<file path="config.mk">
export PLATFORM = ihp-sg13g2
export DESIGN_NAME = mux_sel_scanner
export DESIGN_NICKNAME = d
export VERILOG_FILES = /design/src/rtl/mux_sel_scanner.sv
export SDC_FILE = /design/constraint.sdc
export NUM_CORES = 1
export LEC_CHECK = 0
export BUFFER_PORTS_ARGS = -buffer_cell sg13g2_buf_1
export CORE_ASPECT_RATIO = 0.9
export CORE_UTILIZATION = 35
export CTS_BUF_LIST = sg13g2_buf_4
export CTS_CLUSTER_DIAMETER = 200
export CTS_CLUSTER_SIZE = 5
export DETAILED_ROUTE_END_ITERATION = 16
export GPL_ROUTABILITY_DRIVEN = 1
export GPL_TIMING_DRIVEN = 0
export SLEW_MARGIN = 20
export SYNTH_ARGS = -nofsm -noshare
export SYNTH_HDL_FRONTEND = slang
export SYNTH_SLANG_ARGS = --single-unit
</file>
<file path="constraint.sdc">
create_clock -name clk -period 1.26 [get_ports clk]
set_input_delay 0.189 -clock clk [delete_from_list [all_inputs] [get_ports clk]]
set_output_delay 0.189 -clock clk [all_outputs]
set_load 0.01 [all_outputs]
</file>
<file path="src/rtl/mux_sel_scanner.sv">
// Steps a 4:1 mux select through channels 0..3. Each channel settles for SETTLE cycles before
// it is sampled. The four samples are presented as one word on a valid/ready handshake.
module mux_sel_scanner #(
  parameter int SETTLE = 1,
  parameter int CNT_W  = 4
) (
  input  logic       clk,
  input  logic       rst_n,
  input  logic       start,
  output logic [1:0] mux_sel,
  input  logic       mux_out,
  output logic [3:0] data,
  output logic       valid,
  input  logic       ready,
  output logic       busy,
  output logic       overrun
);

  // state | meaning
  // IDLE  | waiting for start, mux_sel parked at 0
  // SCAN  | stepping mux_sel, settle counter running
  // HOLD  | word complete, waiting for valid&&ready
  typedef enum logic [1:0] {IDLE, SCAN, HOLD} state_t;

  localparam logic [CNT_W-1:0] RELOAD = CNT_W'(SETTLE - 1);

  state_t           state;
  logic [CNT_W-1:0] cnt;
  logic [2:0]       shadow;

  always_ff @(posedge clk or negedge rst_n) begin
    if (!rst_n) begin
      state   <= IDLE;
      cnt     <= '0;
      shadow  <= '0;
      mux_sel <= 2'd0;
      data    <= 4'd0;
      valid   <= 1'b0;
      busy    <= 1'b0;
      overrun <= 1'b0;
    end else begin
      overrun <= 1'b0;
      case (state)
        IDLE: begin
          mux_sel <= 2'd0;
          if (start) begin
            state <= SCAN;
            cnt   <= RELOAD;
            busy  <= 1'b1;
          end
        end
        SCAN: begin
          if (start) overrun <= 1'b1;
          if (cnt != '0) begin
            cnt <= cnt - CNT_W'(1);
          end else begin
            case (mux_sel)
              2'd0: shadow[0] <= mux_out;
              2'd1: shadow[1] <= mux_out;
              2'd2: shadow[2] <= mux_out;
              default: ;
            endcase
            if (mux_sel != 2'd3) begin
              mux_sel <= mux_sel + 2'd1;
              cnt     <= RELOAD;
            end else begin
              // The channel-3 bit bypasses the shadow, so the word is ready on this edge.
              data  <= {mux_out, shadow};
              valid <= 1'b1;
              state <= HOLD;
            end
          end
        end
        HOLD: begin
          if (ready) begin
            valid   <= 1'b0;
            mux_sel <= 2'd0;
            if (start) begin
              state <= SCAN;
              cnt   <= RELOAD;
            end else begin
              state <= IDLE;
              busy  <= 1'b0;
            end
          end else if (start) begin
            overrun <= 1'b1;
          end
        end
        default: begin
          state   <= IDLE;
          busy    <= 1'b0;
          valid   <= 1'b0;
          mux_sel <= 2'd0;
        end
      endcase
    end
  end

endmodule

</file>
==> impl_metrics.ini, run 1 <==
[yosys]
syn_area_um2 = 1530
synth_area_leader_cell = dfrbpq_1
synthMuxAreaShare_pct = 9.46
synthTopCellsByCount = dfrbpq_1 (18), mux2_1 (8), o21ai_1 (6)
synth_comb_area_leader = simple AND/OR/NAND/NOR gates
synthTopCellsByArea = dfrbpq_1 (57%), mux2_1 (9.5%), o21ai_1 (3.5%)
synth-compound-area-share_pct = 11.1
synth_top_area_share_pct = 57.4
synth_flop_cell = dfrbpq_1
synth_cells = 77
yosysSeqAreaShare_pct = 57.4
ys_seq_elements = 18
yosysWarnings = 1
synth_fp_nets = 82
synth_cell_types = 19
synth.avg_cell_area_um2 = 19.9
synthSimpleGateAreaFrac_pct = 17.7
synth_most_common_cell = dfrbpq_1
synth_xor_area_share_pct = 0

[worst_setup_path]
r2r_end = shadow[1]
critPathLaunchType = flop
reg2reg_slack_ns = 0.10
cp-end-kind = flop
slowest_stage = dfrbpq_1
crit_fanout = 8
arrival_ns = 1.23
path_delay_family = simple AND/OR/NAND/NOR gates
worstRegToRegCells = 5
path_common_cell = buf_1
crit_chain = nor2b_1 > buf_1 > buf_1 > nand4_1 > mux2_1
path_class = reg -> reg
crit_buf_inv = 2
worstPathRequired_ns = 1.33
reg2reg_from = state[0]
cp_slowest_stage_delay_ns = 0.25

[clock_tree]
htreeDepth = 2
ctsHoldBuffers = 0
clockBufferDepth = 2
cts_tree = done
clk_latency_ns = 0.19
cts_resized = 0
cts_setup_buffers = 0
cts_buffers = 5
cts_root_buf = buf_4
clk_pin_slew_worst_paths_ns = 0.04
cts_sinks = 18

[run]
maxCapViolations = 0

[worst_hold_path]
worstHoldStart = start
hold_path_depth = 2
min_to = overrun
hp-class = in -> reg

[layout]
diodes = 0
multiInputGateArea_um2 = 588
final_layout_size_suffix_gt1_share_pct = 6.80
area_growth_pct = 14.4
num-nets-final = 108
nFillCells = 246
regArea_um2 = 882

[detailed_routing]
routed-wl-metal4_um = 30
drt_wl_total_um = 2520
wl_per_cell_um = 24.5
via_per_inst = 6.24
metal3_length_um = 1180
drt-metal2-wl_um = 1310
drcViolationCount = 0
drtAntennaViolNets = 0
drtIter0Drc = 89
first_pass_iters = 4
vias = 643

[timing]
period_needed_ns = 1.16
drv_fanout = 0
period_share_pct = 91.8
slew_headroom_pct = 90.7
tightest_slew_ns = 0.232
fin_skew_ns = 0.00414
rsz0062_at_grt = false
drv_slew = 0
hold_violations = 0
fmaxAchievable_ghz = 0.864
finalSetupViolations = 0
holdWs_ns = 0.192
tns_ns = 0

[outcome]
outcome = complete, no violations

[die]
core_um2 = 4180
io_pins = 14
initial_core_util_pct = 36.7
die_h_um = 97.8
chipWidth_um = 105
num_rows = 16
die_area_um2 = 10300
n_tap_cell = 0

[power_and_ir_drop]
p_leak_uw = 0.161
power_density_nw_per_um2 = 1200
vdd_drop_max_v = 0.00464

[global_route]
grt_pass1_vias = 713
grt_overflow_total = 0
antenna_found_initial = 0
grt_pass1_wl_um = 4370
grt_max_degree = 9
gr-usage-all-layers_pct = 4.06

[place]
port-buffer-count = 13
hpwl_um = 1930
gp_congestion = 0.463
==> per-stage QoR <==
stage / cell area [um2] / worst slack [ns] / std cells / util (%) / power [uW]
2_1_floorplan: 1530 / 0.215 / 77 / - / 1630
3_3_place_gp: 1630 / 0.107 / 90 / 39.0 / 1790
3_5_place_dp: 1670 / 0.129 / 96 / 40.0 / 1840
4_1_cts: 1760 / 0.107 / 103 / 42.0 / 2130
5_1_grt: 1760 / 0.00956 / 103 / 42.0 / 2250
6_report: 1760 / 0.103 / 103 / 42.0 / 2110
==> layout make-up <==
cell class              count  share of cell area [%]
clock inverters             2                   0.620
repair buffers             19                    7.85
plain buffers               3                    2.17
inverters                   5                    1.55
flip-flops and latches     18                    50.2
multi-input cells          51                    33.5
clock buffers               5                    4.13
==> kinds of logic (layout without fill, tap and decap cells) <==
family                 Yosys count  in the layout
AND/OR/NAND/NOR                 27             27
flip-flops                      18             18
AO/OA/AOI/OAI                   16             16
multiplexers                     8              8
buffers and inverters            8             34
==> power breakdown <==
group	switching, uW	internal (uW)
registers	105	1090
logic	310	320
clock network	131	150
==> metal layers <==
layer   vias to the layer above  track usage (%)  part of all wire (%)
Metal1                      344                -                     -
Metal2                      289             9.96                    52
Metal3                       10             6.70                    47
Metal4                        0                0                   1.2
Metal5                        -                0                     0
==> registers in the layout (all words and copies together), names as in the netlist <==
signal,cells
busy,1
cnt,4
data,4
mux_sel,2
overrun,1
shadow,3
state,2
valid,1
==> worst max path at each step <==
stage          startpoint         to  slack (ns)  cells past startpoint
6_report         state[0]  shadow[1]        0.10                      5
5_1_grt          state[0]  shadow[1]        0.01                      5
4_1_cts            cnt[2]    data[2]        0.11                      5
3_5_place_dp       cnt[2]    data[0]        0.13                      5
3_3_place_gp       cnt[2]    data[1]        0.11                      4
2_1_floorplan      cnt[2]    data[0]        0.22                      4
==> placed cells by master (no fill, tap or decap) <==
cell type,n
buf_1,21
mux2_1,8
nor2_1,5
nor4_2,1
nor3_1,1
dfrbpq_1,18
buf_8,1
buf_4,5
nand4_1,4
a21oi_1,4
nand3_1,4
a221oi_1,2
or2_1,1
nor2b_1,5
inv_1,7
and4_1,1
a21o_1,4
o21ai_1,6
nand3b_1,3
nand2b_1,2
(Power assumes the default switching activity.)
==> run 2: changes to the inputs <==
--- a/config.mk
+++ b/config.mk
@@ -5,8 +5,8 @@
 export SDC_FILE = /design/constraint.sdc
 export NUM_CORES = 1
 export LEC_CHECK = 0
+export ABC_AREA = 1
 export BUFFER_PORTS_ARGS = -buffer_cell sg13g2_buf_1
-export CORE_ASPECT_RATIO = 0.9
 export CORE_UTILIZATION = 35
 export CTS_BUF_LIST = sg13g2_buf_4
 export CTS_CLUSTER_DIAMETER = 200
==> run 2 against run 1 <==
  * Flip-flop and latch count stayed put
  * Highest routed layer unchanged
  * Clock-buffer cell count did not move
  * Non-clock buffer count fell by 6
  * Final cell count rose by 6.8%
  * First-iteration DRC count is 67% lower
  * Maximum frequency grew 8.7%
  * Critical endpoint is now data[1]
  * Register-to-register slack improved by 0.09 ns
  * Critical path type unchanged
  * Worst setup slack gained 0.092 ns
  * Hold slack worse by 0.030 ns
  * Design area decreased by 5.0%
==> impl_metrics.ini, run 2 <==
[outcome]
outcome = complete, no violations

[clock_tree]
clk_latency_ns = 0.19
cts_buffers = 5
cts_sinks = 18
clk_pin_slew_worst_paths_ns = 0.04
ctsHoldBuffers = 0
cts_resized = 0
cts_setup_buffers = 0
clockBufferDepth = 2
htreeDepth = 2
cts_tree = done
cts_root_buf = buf_4

[worst_setup_path]
r2r_end = data[1]
path_class = reg -> reg
critPathLaunchType = flop
worstRegToRegCells = 4
critPathCapture = data[1]
reg2reg_from = cnt[0]
crit_start = cnt[0]
reg2reg_slack_ns = 0.19
arrival_ns = 1.13
cp-end-kind = flop
crit_fanout = 8
worstPathRequired_ns = 1.33

[layout]
regArea_um2 = 882
num-nets-final = 115
final_cell_mix = dfrbpq_1 (18), inv_1 (17), buf_1 (16)
final_common_cell = dfrbpq_1
final_layout_size_suffix_gt1_share_pct = 11.8
multiInputGateArea_um2 = 495
diodes = 0
nFillCells = 253
reg_top3 = cnt: 4 flops, data: 4 flops, shadow: 3 flops
final_area_um2 = 1670
area_growth_pct = 13.0

[timing]
fin_skew_ns = 0.00293
tns_ns = 0
period_share_pct = 84.5
period_needed_ns = 1.07
drv_fanout = 0
drv_slew = 0
tightest_slew_ns = 0.222
fmaxAchievable_ghz = 0.939
rsz0062_at_grt = false
hold_violations = 0
holdWs_ns = 0.162
finalSetupViolations = 0
slew_headroom_pct = 91.1

[yosys]
synth_xor_area_share_pct = 0
synth_cell_types = 15
synth_top_area_share_pct = 59.7
yosysSeqAreaShare_pct = 59.7
synthMuxAreaShare_pct = 4.05
yosysWarnings = 1
synth.avg_cell_area_um2 = 16.8
synthTopCellsByArea = dfrbpq_1 (60%), o21ai_1 (9.2%), nand2_1 (6.4%)
synthSimpleGateAreaFrac_pct = 17.7
synth_cells = 88
synth_most_common_cell = dfrbpq_1
synth-compound-area-share_pct = 11.8
syn_area_um2 = 1480
ys_seq_elements = 18
synth_fp_nets = 93
synth_area_leader_cell = dfrbpq_1
synthTopCellsByCount = dfrbpq_1 (18), inv_1 (15), o21ai_1 (15)
synth_flop_cell = dfrbpq_1
synth_comb_area_leader = simple AND/OR/NAND/NOR gates

[detailed_routing]
drt_wl_total_um = 2300
drcViolationCount = 0
topRoutingLayerUsed = Metal4
wl_per_cell_um = 20.9
first_pass_iters = 4
drt-metal2-wl_um = 1220
drtIter0Drc = 29
routed-wl-metal4_um = 11
via_per_inst = 5.58
metal3_length_um = 1070
vias = 614
drtAntennaViolNets = 0

[global_route]
antenna_found_initial = 0
grt_overflow_total = 0
grt_pass1_wl_um = 3980
gr-usage-all-layers_pct = 3.95
grt_pass1_vias = 662
grt_max_degree = 9

[power_and_ir_drop]
p_int_uw = 1470
clkPwrFrac_pct = 13.9
finalPower_uw = 2030
vdd_drop_max_v = 0.00582
power_density_nw_per_um2 = 1220
combPwrFrac_pct = 27.1
seq_power_share_pct = 59.0
p_sw_uw = 566
switching_share_pct = 27.9
p_leak_uw = 0.143

[die]
io_pins = 14
core_um2 = 3890
n_tap_cell = 0
die_h_um = 100
initial_core_util_pct = 38.0
die_area_um2 = 9990
chipWidth_um = 100
num_rows = 16

[place]
placed_area_um2 = 1590
hpwl_um = 1690
gp_congestion = 0.491
port-buffer-count = 13

[worst_hold_path]
hp-class = in -> reg
hold_path_depth = 3

[run]
maxCapViolations = 0
## run 2: cell families after synthesis
logic type	Yosys count
simple gates	31
flops	18
compound gates	19
buf+inv	17
mux	3
## run 2: worst min path at each step
stage,start,end,slack (ns)
2_1_floorplan,cnt[3],cnt[3],0.25
3_3_place_gp,cnt[3],cnt[3],0.26
3_5_place_dp,cnt[3],cnt[3],0.26
4_1_cts,start,overrun,0.16
5_1_grt,start,overrun,0.16
6_report,start,overrun,0.16
## run 2: per-layer routing
metal,vias to the layer above,GRT usage [%]
Metal4,0,0
Metal3,3,6.55
Metal1,345,-
Metal2,266,9.61
Metal5,-,0
## run 2: per-stage QoR
stage / instances / worst slack, ns / util, %
2_1_floorplan: 88 / 0.334 / -
3_3_place_gp: 101 / 0.219 / 40.4
3_5_place_dp: 103 / 0.206 / 40.8
4_1_cts: 110 / 0.180 / 42.9
5_1_grt: 110 / 0.0612 / 42.9
6_report: 110 / 0.195 / 42.9
## run 2: cell type report
type	count	share of cell area [%]
Clock inverter	2	0.652
Multi-Input combinational cell	53	29.7
Inverter	16	5.54
Sequential cell	18	52.8
Timing Repair Buffer	15	6.52
Clock buffer	5	4.35
Buffer	1	0.435
## run 2: power groups by stage
stage | Sequential (uW) | Clock, uW | Combinational [uW]
6_report | 1200 | 282 | 551
5_1_grt | 1220 | 319 | 645
4_1_cts | 1200 | 294 | 560
3_5_place_dp | 1210 | 0 | 551
3_3_place_gp | 1200 | 0 | 536
2_1_floorplan | 1220 | 0 | 371
## run 2: worst max-delay path: stages (launching register included)
cell	delay, ns
dfrbpq_1	0.21
nor2_2	0.10
nand3_1	0.17
nor2_2	0.23
mux2_2	0.23
==> run 3: changes to the inputs <==
--- a/config.mk
+++ b/config.mk
@@ -5,8 +5,9 @@
 export SDC_FILE = /design/constraint.sdc
 export NUM_CORES = 1
 export LEC_CHECK = 0
-export ABC_AREA = 1
+export ABC_AREA = 0
 export BUFFER_PORTS_ARGS = -buffer_cell sg13g2_buf_1
+export CORE_ASPECT_RATIO = 0.9
 export CORE_UTILIZATION = 35
 export CTS_BUF_LIST = sg13g2_buf_4
 export CTS_CLUSTER_DIAMETER = 200
==> constraint.sdc (replaced) <==
create_clock -name clk -period 0.91 [get_ports clk]
set_input_delay 0.1365 -clock clk [delete_from_list [all_inputs] [get_ports clk]]
set_output_delay 0.1365 -clock clk [all_outputs]
set_load 0.01 [all_outputs]
==> run 3 against run 2 <==
  * Die area increased by 2.6%
  * Sequential share of layout area decreased by 5.3 points
  * Clock-buffer cell count unchanged
  * First-iteration DRC count increased to 2.8 times the previous value
  * Maximum frequency increased by 18%
  * Combinational power increased by 89%
  * Register-to-register slack got worse by 0.19 ns
  * Critical path type unchanged
  * Critical endpoint is now data[3]
  * Critical path depth unchanged
  * Design area increased by 12%
  * Power increased by 52%
  * Worst setup slack got worse by 0.19 ns
  * Non-clock buffer count increased by 17
==> impl_metrics.ini, run 3 (synthesis gave the netlist of run 1 again) <==
[detailed_routing]
vias = 683
drt_wl_total_um = 2560
via_per_inst = 5.99
drtIter0Drc = 80
drtAntennaViolNets = 0
first_pass_iters = 4
drt-metal2-wl_um = 1320
wl_per_cell_um = 22.4
metal3_length_um = 1180
drcViolationCount = 0
routed-wl-metal4_um = 56

[timing]
drv_fanout = 0
period_needed_ns = 0.901
drv_slew = 0
fin_skew_ns = 0.00206
rsz0062_at_grt = true
period_share_pct = 99.1
fmaxAchievable_ghz = 1.11
hold_violations = 0
tns_ns = 0
tightest_slew_ns = 0.230
slew_headroom_pct = 90.8
finalSetupViolations = 0

[layout]
area_growth_pct = 22.1
final_layout_size_suffix_gt1_share_pct = 14.9
diodes = 0
nFillCells = 264
reg_top3 = cnt: 4 flops, data: 4 flops, shadow: 3 flops
final_common_cell = buf_1
final_cell_mix = buf_1 (29), dfrbpq_1 (13), mux2_1 (8)
num-nets-final = 119

[global_route]
grt_overflow_total = 0
antenna_found_initial = 0
use_metal2_pct = 10.5
use_metal4_pct = 0
busiest_layer = Metal2
gr-usage-all-layers_pct = 4.15
grt_max_degree = 9
grt_pass1_wl_um = 4440
grt_pass1_vias = 736
use_metal3_pct = 6.56

[run]
maxCapViolations = 0

[die]
n_tap_cell = 0
num_rows = 16
io_pins = 14
initial_core_util_pct = 36.7
core_um2 = 4180
die_area_um2 = 10300
die_h_um = 97.8
chipWidth_um = 105

[power_and_ir_drop]
p_leak_uw = 0.150
vdd_drop_max_v = 0.00732
finalPower_uw = 3080
power_density_nw_per_um2 = 1640

[clock_tree]
clockBufferDepth = 2
clk_pin_slew_worst_paths_ns = 0.04
htreeDepth = 2
cts_tree = done
cts_sinks = 18
clk_latency_ns = 0.19
cts_root_buf = buf_4
cts_buffers = 5

[place]
hpwl_um = 1880
gp_congestion = 0.471
port-buffer-count = 13

[worst_hold_path]
hp-class = in -> reg

[worst_setup_path]
path_class = reg -> reg
crit_fanout = 6
worstPathRequired_ns = 0.98
cp-end-kind = flop
arrival_ns = 0.97
critPathLaunchType = flop

[outcome]
outcome = complete, no violations
-- run 3: cell count changes in the layout (fill, tap and decap cells not counted), sizes merged, moves of 3 or more --
cell / previous run / this run
buf: 21 / 38
nand2: 13 / 0
inv: 18 / 7
o21ai: 15 / 6
mux2: 3 / 8
a21o: 0 / 4
nor2: 9 / 5
nor2b: 1 / 5
nand4: 1 / 4
-- run 3: path summary, 6_finish.rpt --
kind,end,from,depth (start not counted),slack (ns)
hold / removal,overrun,start,2,0.14
min in group asynchronous,shadow[2],rst_n,2,0.24
hold reg to reg,valid,valid,1,0.31
setup / recovery,data[3],cnt[1],4,0.009
max in group asynchronous,shadow[1],rst_n,3,0.37
setup reg to reg,data[3],cnt[1],4,0.009
-- run 3: report_power, final --
| part | switching (uW) | internal [uW] |
|---|---|---|
| sequential | 125 | 1520 |
| clock | 178 | 208 |
| combinational | 476 | 567 |
| total | 779 | 2300 |
-- run 3: critical path, cell delays in order, from the launching register on --
cell      delay [ns]
dfrbpq_2        0.19
nor4_2          0.17
and4_1          0.19
buf_8           0.09
mux2_1          0.15
-- run 3: cell type report --
| class | count | area, um2 | share of cell area, % |
|---|---|---|---|
| multi-input combinational | 51 | 597 | 31.8 |
| buffer | 3 | 39.9 | 2.13 |
| clock inverter | 2 | 10.9 | 0.581 |
| inverter | 5 | 27.2 | 1.45 |
| sequential | 18 | 891 | 47.5 |
| clock buffer | 5 | 72.6 | 3.87 |
| timing repair buffer | 30 | 236 | 12.6 |
-- run 3: repair_timing --
action                     in CTS  in global routing
setup endpoints to repair      15                 12
gates resized for setup         7                  2
hold buffers                    0                  0
pin swaps                       0                  0
setup buffers                   6                  5
-- run 3: layer usage --
layer | part of all wire, % | up-vias
Metal4 | 2.2 | 0
Metal2 | 52 | 305
Metal3 | 46 | 15
Metal1 | - | 363
Metal5 | 0 | -
-- run 3: stage by stage --
| stage | utilization [%] | hold slack [ns] | cells | cell area (um2) | setup WS (ns) |
|---|---|---|---|---|---|
| finish | 44.8 | 0.141 | 114 | 1870 | 0.00860 |
| global route | 44.8 | 0.141 | 114 | 1870 | -0.0696 |
| CTS | 43.8 | 0.131 | 109 | 1830 | 0.00441 |
| detailed placement | 40.1 | 0.281 | 96 | 1680 | -0.241 |
| global placement | 39.1 | 0.279 | 90 | 1630 | -0.206 |
| floorplan | - | 0.227 | 77 | 1540 | -0.109 |
